$ cat src/rtl/lsu_bus_arbiter.sv
// lsu_bus_arbiter
//
// Shares the single LSU load/store port between the core data path and a
// debug/host loader. One access is in flight at a time:
//   IDLE -> ACCESS -> (WAIT)* -> RESP -> IDLE
// Each access gets a one-cycle LSU strobe, a fixed read latency of RD_LAT
// cycles for loads, and a one-cycle ack to the requester that won.
//
// Parameters:
//   RD_LAT  LSU read latency in cycles, address valid to i_lsu_rdata valid (0..7)
//   ADDR_W  address width
//
// Ports:
//   i_clk, i_reset          clock (rising edge), asynchronous active-low reset
//   i_core_*                core request: req/wren/addr/wdata/mask, req held until ack
//   o_core_ack/rdata/stall  core completion pulse, registered load data, hold request
//   i_host_*                host request, same rules as the core
//   o_host_ack/rdata        host completion pulse, registered load data
//   o_lsu_*                 LSU address/store data/write strobe/byte mask
//   i_lsu_rdata             LSU load data
//   o_busy                  FSM is not idle
//
// Build option:
//   LSU_ARB_HOST_PRIO_EN  when defined, the host wins every tie (fixed priority)
//                         and the core can be starved while the host streams.
//                         When undefined, ties alternate (round-robin).

module lsu_bus_arbiter #(
    parameter int unsigned RD_LAT = 1,
    parameter int unsigned ADDR_W = 32
) (
    input  logic              i_clk,
    input  logic              i_reset,

    input  logic              i_core_req,
    input  logic              i_core_wren,
    input  logic [ADDR_W-1:0] i_core_addr,
    input  logic [31:0]       i_core_wdata,
    input  logic [3:0]        i_core_mask,
    output logic              o_core_ack,
    output logic [31:0]       o_core_rdata,
    output logic              o_core_stall,

    input  logic              i_host_req,
    input  logic              i_host_wren,
    input  logic [ADDR_W-1:0] i_host_addr,
    input  logic [31:0]       i_host_wdata,
    input  logic [3:0]        i_host_mask,
    output logic              o_host_ack,
    output logic [31:0]       o_host_rdata,

    output logic [ADDR_W-1:0] o_lsu_addr,
    output logic [31:0]       o_lsu_wdata,
    output logic              o_lsu_wren,
    output logic [3:0]        o_lsu_mask,
    input  logic [31:0]       i_lsu_rdata,

    output logic              o_busy
);

    localparam logic [2:0] RdLat   = 3'(RD_LAT);
    localparam bit         ZeroLat = (RD_LAT == 0);

    typedef enum logic [1:0] {
        StIdle,
        StAccess,
        StWait,
        StResp
    } state_e;

    state_e              state_q, state_d;
    logic                grant_host_q, grant_host_d;  // owner of the access in flight
    logic                last_host_q, last_host_d;    // last winner, resets to host
    logic                wren_q, wren_d;
    logic [ADDR_W-1:0]   addr_q, addr_d;
    logic [31:0]         wdata_q, wdata_d;
    logic [3:0]          mask_q, mask_d;
    logic [2:0]          cnt_q, cnt_d;
    logic [31:0]         core_rdata_q, core_rdata_d;
    logic [31:0]         host_rdata_q, host_rdata_d;

    logic                pick_host;
    logic                capture;

    // Winner selection, only meaningful while at least one request is high.
`ifdef LSU_ARB_HOST_PRIO_EN
    assign pick_host = i_host_req;
`else
    // On a tie the requester that did not win last time goes next.
    assign pick_host = i_host_req & (~i_core_req | ~last_host_q);
`endif

    always_comb begin
        state_d      = state_q;
        grant_host_d = grant_host_q;
        last_host_d  = last_host_q;
        wren_d       = wren_q;
        addr_d       = addr_q;
        wdata_d      = wdata_q;
        mask_d       = mask_q;
        cnt_d        = cnt_q;
        capture      = 1'b0;

        o_lsu_addr   = '0;
        o_lsu_wdata  = '0;
        o_lsu_wren   = 1'b0;
        o_lsu_mask   = '0;
        o_core_ack   = 1'b0;
        o_host_ack   = 1'b0;

        unique case (state_q)
            StIdle: begin
                if (i_core_req || i_host_req) begin
                    grant_host_d = pick_host;
                    last_host_d  = pick_host;
                    wren_d       = pick_host ? i_host_wren  : i_core_wren;
                    addr_d       = pick_host ? i_host_addr  : i_core_addr;
                    wdata_d      = pick_host ? i_host_wdata : i_core_wdata;
                    mask_d       = pick_host ? i_host_mask  : i_core_mask;
                    state_d      = StAccess;
                end
            end

            StAccess: begin
                o_lsu_addr  = addr_q;
                o_lsu_wdata = wdata_q;
                o_lsu_wren  = wren_q;
                o_lsu_mask  = mask_q;
                if (wren_q) begin
                    state_d = StResp;
                end else if (ZeroLat) begin
                    capture = 1'b1;
                    state_d = StResp;
                end else begin
                    cnt_d   = 3'd1;
                    state_d = StWait;
                end
            end

            StWait: begin
                o_lsu_addr = addr_q;
                o_lsu_mask = mask_q;
                if (cnt_q == RdLat) begin
                    capture = 1'b1;
                    cnt_d   = '0;
                    state_d = StResp;
                end else begin
                    cnt_d = cnt_q + 3'd1;
                end
            end

            StResp: begin
                o_core_ack = ~grant_host_q;
                o_host_ack = grant_host_q;
                state_d    = StIdle;
            end

            default: begin
                state_d = StIdle;
            end
        endcase
    end

    // Load data goes only to the owner's register; everything else holds.
    always_comb begin
        core_rdata_d = core_rdata_q;
        host_rdata_d = host_rdata_q;
        if (capture) begin
            if (grant_host_q) begin
                host_rdata_d = i_lsu_rdata;
            end else begin
                core_rdata_d = i_lsu_rdata;
            end
        end
    end

    always_ff @(posedge i_clk or negedge i_reset) begin
        if (!i_reset) begin
            state_q      <= StIdle;
            grant_host_q <= 1'b0;
            last_host_q  <= 1'b1;
            wren_q       <= 1'b0;
            addr_q       <= '0;
            wdata_q      <= '0;
            mask_q       <= '0;
            cnt_q        <= '0;
            core_rdata_q <= '0;
            host_rdata_q <= '0;
        end else begin
            state_q      <= state_d;
            grant_host_q <= grant_host_d;
            last_host_q  <= last_host_d;
            wren_q       <= wren_d;
            addr_q       <= addr_d;
            wdata_q      <= wdata_d;
            mask_q       <= mask_d;
            cnt_q        <= cnt_d;
            core_rdata_q <= core_rdata_d;
            host_rdata_q <= host_rdata_d;
        end
    end

    assign o_core_rdata = core_rdata_q;
    assign o_host_rdata = host_rdata_q;
    assign o_busy       = (state_q != StIdle);

    // Gated by reset so every output reads 0 while reset is held, even if
    // the core keeps its request up.
    assign o_core_stall = i_core_req & ~o_core_ack & i_reset;

endmodule

$ cat config.mk
export PLATFORM = ihp-sg13g2
export DESIGN_NAME = lsu_bus_arbiter
export DESIGN_NICKNAME = d
export VERILOG_FILES = /design/src/rtl/lsu_bus_arbiter.sv
export SDC_FILE = /design/constraint.sdc
export NUM_CORES = 1
export LEC_CHECK = 0
export ABC_AREA = 1
export ABC_CLOCK_PERIOD_IN_PS = 1100
export BUFFER_PORTS_ARGS = -buffer_cell sg13g2_buf_2
export CAP_MARGIN = 10
export CELL_PAD_IN_SITES_DETAIL_PLACEMENT = 0
export CELL_PAD_IN_SITES_GLOBAL_PLACEMENT = 1
export CORE_ASPECT_RATIO = 0.6
export CORE_MARGIN = 20
export CORE_UTILIZATION = 40
export CTS_BUF_LIST = sg13g2_buf_4
export DETAILED_ROUTE_END_ITERATION = 6
export GPL_TIMING_DRIVEN = 0
export PLACE_DENSITY = 0.87
export REMOVE_ABC_BUFFERS = 1
export SYNTH_ARGS = -nofsm -noshare
export SYNTH_HDL_FRONTEND = slang
export SYNTH_SLANG_ARGS = --single-unit
$ cat constraint.sdc
create_clock -name i_clk -period 1.1 [get_ports i_clk]
set_input_delay 0 -clock i_clk [delete_from_list [all_inputs] [get_ports i_clk]]
set_output_delay 0 -clock i_clk [all_outputs]
set_load 0.03 [all_outputs]
# Word-level counts from Yosys, hierarchy flattened
# Index checks and enable logic that the tools add are counted.
# totals
register_bits	140
input_bits	174
wordCells	55
# classes
add_sub_neg	1
eq_ne	7
n_mux	19
bitwise_logic	8
n_reduce_logical	10
# ops
cell	count
32-bit two-way mux	4
2-bit AND reduction	5
4-bit two-way mux	2
2-bit one-hot mux with 4 select lines	1
1-bit two-way mux	7
3-bit two-way mux	2
2-bit inequality test (second input constant)	3
3-bit one-hot mux with 2 select lines	1
2-bit equality test (second input constant)	2
2-bit two-way mux	2
1-bit inverter	4
2-bit nonzero test	2
3-bit by 1-bit adder with 3-bit output (second input constant)	1
1-bit bitwise AND	3
3-bit by 1-bit equality test with 1-bit output (second input constant)	1
2-bit by 1-bit equality test with 1-bit output (second input constant)	1
2-bit logical NOT	1
2-bit OR reduction	1
1-bit logical OR	1
1-bit bitwise OR	1

# Logic depth before layout (Yosys ltp)
# Gate-level depths: netlist of run 1.
# logic_depth
ltp_word	5
depth_mapped	8
depth_no_buf	6

# Worst setup path before layout of run 1
# No wires, ideal clock.
# synth_path
path_kind	reg2reg
start	reg state_q[0]
end	reg wren_q
arrival_time_ns	0.753
required_ns	0.975
slack_ns	0.221
stages_incl_launch_ff	9
period_less_slack_ns	0.879
path_cell_list	dfrbpq_1 inv_4 nand2_2 nor2_2 buf_8 inv_4 buf_4 nand2_1 nand3_1
# synth_between
elab_chain_cells	2
# synth_lines
item	line	text
from (decl)	71	state_e state_q, state_d;
from (signal assigned)	179	state_q <= StIdle;
from (signal assigned)	190	state_q <= state_d;
2-bit logical NOT	111	unique case (state_q)
2-bit AND reduction (no line)	--	
to (signal assigned)	193	wren_q <= wren_d;
to (decl)	74	logic wren_q, wren_d;
# No other way between the ends.
# A chain may end at the register's enable or synchronous reset.

# Final worst setup path of run 1
# layout_path
start	reg state_q[1]
end	out o_lsu_mask[2]
# layout_between
elab_chain_cells	3
elab_cells_between_ends	4
# layout_lines
item	line	text
2-bit equality test / 2-bit by 1-bit equality test with 1-bit output (equally long branches)	111	
2-bit OR reduction (no line) (*)	--	
4-bit two-way mux (*)	111	
to (decl)	55	output logic [3:0] o_lsu_mask,
# Every way passes the cells marked *; elsewhere a longest branch is shown, timed or not.

==> impl_metrics.yaml, run 1 <==
outcome:
  status: "finished with violations"
  violations: "fanout limit, setup timing"
yosys:
  yosysUniqueCellTypes: 22
  ys.flop_type: "dfrbpq_1"
  ys_seq_elements: 140
  ys_seq_area_share_pct: 51.0
  mappedNetlistArea_um2: 13500
  avgSynthCellArea_um2: 16.7
  syn_inst: 804
  yosys_warnings: 1
critical_path:
  crit_fanout: 8
  arrival_ns: 1.35
  cp-end-kind: "output port"
  path_class: "flip-flop to output port"
  cp.required_ns: 1.10
  r2r_slack_ns: -0.22
  crit_path_start_kind: "flip-flop"
floorplanning:
  fp-row-count: 36
  initial_utilization_pct: 41.8
  coreArea_um2: 32200
  ioPinCount: 311
  die_x_um: 277
  die-area_um2: 50400
  tap_cells: 0
  die_h_um: 182
clock_network:
  numCtsBuffers: 49
  htree_levels: 5
  clockRootBuffer: "buf_4"
  clock_latency_ns: 0.39
  clkTransAtPathRegs_ns: 0.04
  cts_tree: "done"
  cts_sinks: 140
  clock_path_buffers: 3
sta:
  slew_headroom_pct: 89.0
  skew_ns: 0.0129
  fmax_mhz: 741
  hold_viol: 0
  drv_slew: 0
  fanout_violations: 1
  setup_ws_ns: -0.249
  fin_crit_ns: 1.35
  worst_pin_slew_ns: 0.277
  grt_setup_unrepaired: "true"
  setup_tns_ns: -33.45
  period_share_pct: 123
  setup_viol_count_final: 210
grt:
  grt_max_degree: 17
  antenna_found_initial: 0
  grt_usage_pct: 12.8
  overflow: 0
  grt_pass1_vias: 9112
  grt_pass1_wl_um: 72900
placement:
  hpwlAfterDp_um: 35100
  dpl.cell_count: 1187
  port_buffers: 310
  gp_congestion: 0.578
  dpl_cell_area_um2: 16200
drt:
  first_iter_violations: 681
  vias: 9243
  ant_nets: 0
  first_pass_iters: 5
  wl_per_cell_um: 35.3
  routed_via_density: 6.20
  drcViolationCount: 0
  totalWireLength_um: 52600
finish:
  layout_commonest_cell: "buf_2"
  drive_gt1_share_pct: 43.0
  final-instance-count-excl-fill: 1492
  syn2layout_area_growth_pct: 73.6
  final_cell_mix: "283 x buf_2, 171 x dlygate4sd3_1, 141 x nand3_1"
  nNetsFinal: 1656
  final_area_um2: 23400
  n_antenna_cell: 0
hold_path:
  hp-class: "primary input to flip-flop"
power_and_ir_drop:
  p_int_mw: 20.6
  clkPwrFrac_pct: 10.0
  peakVddDrop_mv: 35.6
  p_switching_mw: 10.9
  power_density_nw_per_um2: 1350
  swShare_pct: 34.6
  combPwrFrac_pct: 53.8
  power_frac_seq_pct: 36.1
  total_power_mw: 31.6
  leakage_nw: 834
job:
  drv_cap: 0
[timing repair]
item	CTS	global route
cloned	0	0
gates resized for setup	221	264
endpoints found under the setup margin	210	210
endpoints found under the hold margin	134	0
setup buffers	40	47
pin swaps	6	40
hold buffers	171	0
[kinds of logic after synthesis]
group                  share of synthesized area, %
buffers and inverters                          9.84
AND/OR/NAND/NOR                                38.6
flip-flops                                     51.0
AO/OA/AOI/OAI                                 0.431
XOR/XNOR                                      0.216
[state kept, by name, indices dropped and copies added (netlist names)]
register,cells
o_host_rdata,32
cnt_q,3
state_q,2
grant_host_q,1
addr_q,32
wren_q,1
last_host_q,1
wdata_q,32
mask_q,4
o_core_rdata,32
[layer usage]
layer / vias up / wire length, um / track usage [%]
Metal2: 4463 / 28100 / 33.5
Metal1: 4290 / - / -
Metal4: 12 / 3630 / 1.05
Metal5: - / 132 / 0
Metal3: 478 / 20700 / 18.3
[final timing paths]
path	from	endpoint	depth (start not counted)
worst max register to register	state_q[1]	addr_q[13]	12
min in group asynchronous	i_reset	wdata_q[13]	3
worst min register to register	o_core_rdata[15]	o_core_rdata[15]	2
worst min-delay path	i_host_req	wdata_q[28]	4
max in group asynchronous	i_reset	o_core_rdata[13]	5
worst max-delay path	state_q[1]	o_lsu_mask[2]	10
[synthesized netlist by cell type (2+ instances only)]
cell type,instances,area [um2]
xor2_1,2,29.0
a21oi_1,2,18.1
nand2_1,148,1070
inv_4,3,32.7
buf_2,17,154
nor2_1,3,21.8
buf_16,6,272
inv_2,4,29.0
buf_8,13,307
nand4_1,133,1450
buf_1,24,174
nor3_1,3,27.2
nor2b_1,68,617
nand2_2,63,686
buf_4,23,334
dfrbpq_1,140,6860
nand3_1,141,1280
o21ai_1,3,27.2
inv_1,4,21.8
nor2_2,2,21.8
[power groups by stage]
stage,clock network (mW),logic [mW],registers [mW]
finish,3.17,17.0,11.4
global route,3.39,17.9,11.6
CTS,3.15,13.3,11.2
detailed placement,0,10.5,11.3
global placement,0,9.19,11.3
floorplan,0,4.79,12.2
[per-stage QoR]
stage / util [%] / worst slack (ns) / hold WS [ns]
after floorplan: - / -1.98 / 0.0970
after global placement: 46.7 / -3.56 / 0.188
after detailed placement: 50.2 / -1.47 / 0.190
after CTS: 65.8 / -0.245 / 0.00396
after global routing: 72.5 / -0.332 / 0.0227
final: 72.5 / -0.249 / 0.0198
[area by class of cell]
class	instances	area, um2
Multi-Input combinational cell	570	5590
Clock buffer	49	711
Timing Repair Buffer	710	10000
Sequential cell	140	6870
Fill cell	1335	8840
Clock inverter	12	65.3
Inverter	11	131
[worst max-delay path, stage by stage, from the launching register on]
cell and delay (ns):
dfrbpq_2 0.23, inv_4 0.05, nand2_2 0.07, buf_8 0.09
nand2_2 0.05, inv_4 0.07, buf_16 0.09, buf_16 0.07
buf_16 0.08, nor2b_1 0.06, buf_2 0.13
No activity file was read; power rests on OpenSTA's default activity.
==> inputs of run 2 (changes only) <==
Settings changed: ABC_AREA 1 to not set, CORE_UTILIZATION 40 to 39, PLACE_DENSITY 0.87 to 0.85.
==> run 2 against run 1 <==
The flow still finishes with violations (fanout limit, setup timing). Clock power about the same. Maximum frequency down 1.9%. Via count down 6.9%. Area after synthesis down 6.8%. Total power down 3.6%. Critical path depth down 2. Critical endpoint is now o_lsu_addr[20]. Highest routed layer unchanged.
==> impl_metrics.yaml, run 2 <==
outcome:
  status: "finished with violations"
  violations: "fanout limit, setup timing"
placement:
  hpwlAfterDp_um: 32800
  gp_congestion: 0.575
  dp_slack_ns: -0.928
  port_buffers: 310
drt:
  first_pass_iters: 5
  vias: 8603
  wl_per_cell_um: 38.1
  ant_nets: 0
  first_iter_violations: 713
  drcViolationCount: 0
  routed_via_density: 6.54
  totalWireLength_um: 50100
finish:
  syn2layout_area_growth_pct: 81.2
  nNetsFinal: 1480
  post-route-util_pct: 72.2
  final_cell_mix: "260 x buf_2, 173 x dlygate4sd3_1, 140 x nand4_1"
  drive_gt1_share_pct: 37.2
  n_antenna_cell: 0
  final.fill_count: 1272
  layout_commonest_cell: "buf_2"
sta:
  setup_ws_ns: -0.276
  setup_viol_count_final: 199
  skew_ns: 0.0170
  fanout_violations: 1
  fmax_mhz: 727
  hold_ws_ns: 0.0201
  grt_setup_unrepaired: "true"
  slew_headroom_pct: 89.4
  worst_pin_slew_ns: 0.265
  hold_viol: 0
  period_share_pct: 125
  drv_slew: 0
  fin_crit_ns: 1.38
yosys:
  yosysTopAreaCell: "dfrbpq_1"
  synth_area_leaders: "dfrbpq_1 55%, nand4_1 12%, mux2_1 9.0%, o21ai_1 5.4%, nand3_1 5.1%"
  avgSynthCellArea_um2: 18.6
  ys_seq_area_share_pct: 54.7
  syn_inst: 673
  synth_compound_area_share_pct: 5.68
  muxShareOfSynthArea_pct: 9.28
  yosys_warnings: 1
  synth_comb_area_leader: "simple AND/OR/NAND/NOR gates"
  ys_seq_elements: 140
  yosysUniqueCellTypes: 24
  ys.flop_type: "dfrbpq_1"
  yosysTopAreaCellShare_pct: 54.7
  synth.top_cells.by_count: "140 x dfrbpq_1, 140 x nand4_1, 75 x o21ai_1"
  synth_xor_area_share_pct: 0
  synth-simple-area-share_pct: 24.1
  mappedNetlistArea_um2: 12500
power_and_ir_drop:
  peakVddDrop_mv: 21.9
  power_density_nw_per_um2: 1340
  power_frac_seq_pct: 36.8
  swShare_pct: 31.6
  leakage_nw: 842
  clkPwrFrac_pct: 10.5
  combPwrFrac_pct: 52.7
  p_switching_mw: 9.61
  p_int_mw: 20.8
clock_network:
  clockRootBuffer: "buf_4"
  cts_tree: "done"
  clock_latency_ns: 0.39
  numCtsBuffers: 49
  cts_sinks: 140
  clock_path_buffers: 3
  htree_levels: 5
  clkTransAtPathRegs_ns: 0.04
job:
  drv_cap: 0
floorplanning:
  die-area_um2: 48600
  initial_utilization_pct: 39.9
  tap_cells: 0
  die_x_um: 272
  fp-row-count: 36
  ioPinCount: 311
  die_h_um: 179
  coreArea_um2: 31500
grt:
  grt_pass1_wl_um: 69900
  overflow: 0
  grt_usage_pct: 12.8
  grt_pass1_vias: 8642
  grt_max_degree: 17
  antenna_found_initial: 0
critical_path:
  arrival_ns: 1.38
  path_class: "flip-flop to output port"
  crit_fanout: 8
  cp.required_ns: 1.10
  crit_path_start_kind: "flip-flop"
  reg2regPathDepth: 13
  cp-end-kind: "output port"
hold_path:
  hp-class: "primary input to flip-flop"
  min_path_cells: 4
## run 2: changes by cell type after synthesis, moves of 14 or more
cell	delta
and2_1	+69
nand3_1	-70
nor2b_1	-66
mux2_1	+62
buf_1	+45
nand2_1	-142
buf_4	-20
nand2_2	-63
buf_2	-14
o21ai_1	+72
## run 2: logic make-up after synthesis
| logic type | after synthesis |
|---|---|
| and+or+nand+nor | 305 |
| DFF | 140 |
| buffers and inverters | 86 |
| AOI/OAI and AO/OA | 78 |
| muxes | 64 |
## run 2: timing repair
| item | 4_1_cts | 5_1_grt |
|---|---|---|
| gates resized for setup | 311 | 122 |
| setup buffers | 25 | 21 |
| hold buffers | 172 | 1 |
| hold endpoints to repair | 134 | 2 |
| pin swaps | 27 | 142 |
| endpoints found under the setup margin | 208 | 207 |
## run 2: final cells by class
cell class	count	area [um2]	area share, %
Timing Repair Buffer	663	10100	44.3
Sequential cell	140	6860	30.2
Multi-Input combinational cell	447	4960	21.8
Clock buffer	49	711	3.13
Clock inverter	12	65.3	0.287
Inverter	5	56.2	0.247
## run 2: power groups by stage
stage,Combinational (mW),Clock (mW),Sequential (mW)
floorplan,3.89,0,12.0
global placement,7.06,0,10.6
detailed placement,9.38,0,11.2
CTS,13.3,3.16,11.1
global route,16.8,3.44,11.3
finish,16.0,3.18,11.2
## run 2: routing by layer
metal	vias up	wire length (um)	part of all wire [%]	GRT usage, %
Metal1	3883	-	-	-
Metal2	4210	27300	54	34.7
Metal3	501	18600	37	17.4
Metal4	9	4100	8.2	1.47
Metal5	-	66	0.13	0
## run 2: worst max-delay path, cell delays in order (launching register included)
cell and delay, ns:
dfrbpq_2 0.20, nor2b_2 0.16, buf_8 0.11, nand2b_2 0.10, buf_8 0.09, buf_16 0.07, buf_16 0.07, and2_2 0.11
buf_8 0.09
## run 2: final timing paths
kind                             from               to  slack [ns]
min in group asynchronous     i_reset      wdata_q[18]        0.14
min reg2reg                wdata_q[7]       wdata_q[7]        0.32
max                        state_q[0]   o_lsu_addr[20]       -0.28
min                        i_core_req      wdata_q[17]        0.02
max reg2reg                state_q[0]      wdata_q[24]       -0.21
max in group asynchronous     i_reset  o_host_rdata[7]        0.34
## run 2: stage by stage
step                      std cells  setup TNS [ns]  total power [mW]  cell area (um2)
after global routing           1316          -42.32              31.5            22700
final                          1316          -30.27              30.4            22700
after CTS                      1298          -27.83              27.5            21400
after global placement          902         -797.23              17.6            14600
after detailed placement       1043          -86.16              20.5            15600
after floorplan                 592         -367.84              15.9            11800
==> inputs of run 3 (changes only) <==
Settings changed: ABC_CLOCK_PERIOD_IN_PS 1100 to 1400, REMOVE_ABC_BUFFERS 1 to not set.
Clock period 1.1 ns to 1.4 ns, I/O delays scaled along.
==> run 3 against run 2 <==
The run ends with fanout limit unresolved. Final cell count increased by 0.99%. Sequential power decreased by 22%. Combinational power decreased by 40%. Flip-flop and latch count unchanged. Register-to-register slack improved by 0.28 ns. Sequential share of layout area increased by 3.1 points. Critical path type unchanged. Largest cell class unchanged.
==> impl_metrics.yaml, run 3 (synthesis results as in run 2) <==
clock_network:
  clockRootBuffer: "buf_4"
  htree_levels: 5
  cts_tree: "done"
  numCtsBuffers: 49
  cts_sinks: 140
  clkTransAtPathRegs_ns: 0.05
  clock_latency_ns: 0.39
  clock_path_buffers: 3
critical_path:
  cp.required_ns: 1.40
  cp-end-kind: "output port"
  crit_path_start_kind: "flip-flop"
  r2r-end: "addr_q[17]"
  arrival_ns: 1.34
  r2r_slack_ns: 0.07
  reg2regPathDepth: 8
  crit_fanout: 8
  r2r-start: "state_q[1]"
  path_class: "flip-flop to output port"
finish:
  n_antenna_cell: 0
  drive_gt1_share_pct: 31.3
  layout_commonest_cell: "buf_2"
  nNetsFinal: 1493
  final_cell_mix: "291 x buf_2, 172 x dlygate4sd3_1, 151 x buf_1"
  syn2layout_area_growth_pct: 64.2
drt:
  first_iter_violations: 513
  routed_via_density: 6.06
  drcViolationCount: 0
  totalWireLength_um: 45800
  first_pass_iters: 4
  wl_per_cell_um: 34.4
  vias: 8052
  ant_nets: 0
sta:
  slew_headroom_pct: 86.5
  fanout_violations: 1
  hold_viol: 0
  skew_ns: 0.0172
  period_share_pct: 95.8
  grt_setup_unrepaired: "true"
  drv_slew: 0
  setup_ws_ns: 0.0587
  setup_viol_count_final: 0
  hold_ws_ns: 0.0159
  fin_crit_ns: 1.34
  fmax_mhz: 746
  worst_pin_slew_ns: 0.339
  setup_tns_ns: 0
grt:
  grt_max_degree: 17
  grt_usage_pct: 12.2
  antenna_found_initial: 0
  grt_pass1_vias: 8582
  overflow: 0
  grt_pass1_wl_um: 66600
floorplanning:
  die-area_um2: 48600
  die_h_um: 179
  initial_utilization_pct: 39.9
  tap_cells: 0
  coreArea_um2: 31500
  fp-row-count: 36
  die_x_um: 272
  ioPinCount: 311
outcome:
  violations: "fanout limit"
  status: "finished with violations"
yosys:
  synth_nets: 847
power_and_ir_drop:
  leakage_nw: 875
  power_density_nw_per_um2: 1010
  peakVddDrop_mv: 17.1
placement:
  gp_congestion: 0.590
  port_buffers: 309
  dp_slack_ns: -0.560
  hpwlAfterDp_um: 32500
hold_path:
  hp-class: "primary input to async pin"
job:
  drv_cap: 0
-- run 3: changes by cell type in the layout (fill, tap and decap cells not counted), moves of 7 or more --
cell    before  now
buf_16      38    7
and2_1      57   65
buf_8      104   38
and2_2      12    4
buf_1       78  151
buf_4       59   66
buf_2      260  291
-- run 3: per-layer routing --
layer   up-vias  GRT usage, %  wire [um]
Metal5        -             0         28
Metal4        4         0.539       2050
Metal3      289          19.2      19900
Metal2     3843          30.3      23800
Metal1     3916             -          -
-- run 3: through the flow --
stage          utilization (%)  total power [mW]  cell area [um2]  instances
2_1_floorplan                -              13.4            12500        673
3_3_place_gp              48.8              16.0            15300        982
3_5_place_dp              51.1              16.5            16100       1082
4_1_cts                   65.3              20.6            20600       1329
5_1_grt                   65.4              21.7            20600       1329
6_report                  65.4              20.7            20600       1329
-- run 3: timing repair --
action,in CTS,in global routing
gates resized for setup,121,25
setup endpoints to repair,204,160
gates cloned,0,0
setup buffers,16,7
hold endpoints to repair,133,3
hold buffers,175,1
pin swaps,6,5
-- run 3: critical path, cell delays in order (launching register included) --
cell and delay (ns):
dfrbpq_2 0.24, nor2b_2 0.15, buf_2 0.14, buf_8 0.09, buf_4 0.10, and2_1 0.11
buf_2 0.13
-- run 3: cell type report --
type                            count  area [um2]
Fill cell                        1537       10900
Timing Repair Buffer              602        7230
Buffer                             74         775
Clock inverter                     12        65.3
Inverter                            5        29.0
Multi-Input combinational cell    447        4920
Clock buffer                       49         711
Sequential cell                   140        6860
-- run 3: worst max path at each step --
stage / start / to / slack (ns) / cells past startpoint
3_5_place_dp: state_q[1] / o_host_rdata[20] / -0.56 / 7
5_1_grt: state_q[0] / o_lsu_addr[14] / -0.07 / 7
4_1_cts: state_q[0] / o_lsu_addr[16] / -0.03 / 9
6_report: state_q[0] / o_lsu_wdata[28] / 0.06 / 6
2_1_floorplan: state_q[0] / o_host_rdata[10] / 0.20 / 5
3_3_place_gp: i_reset / addr_q[10] / -0.65 / 1
-- run 3: where the power goes --
part           switching (mW)  total (mW)  internal [mW]
Sequential              0.652        8.74           8.09
Combinational            5.01        9.53           4.52
Clock                    1.17        2.47           1.30
Total                    6.83        20.7           13.9
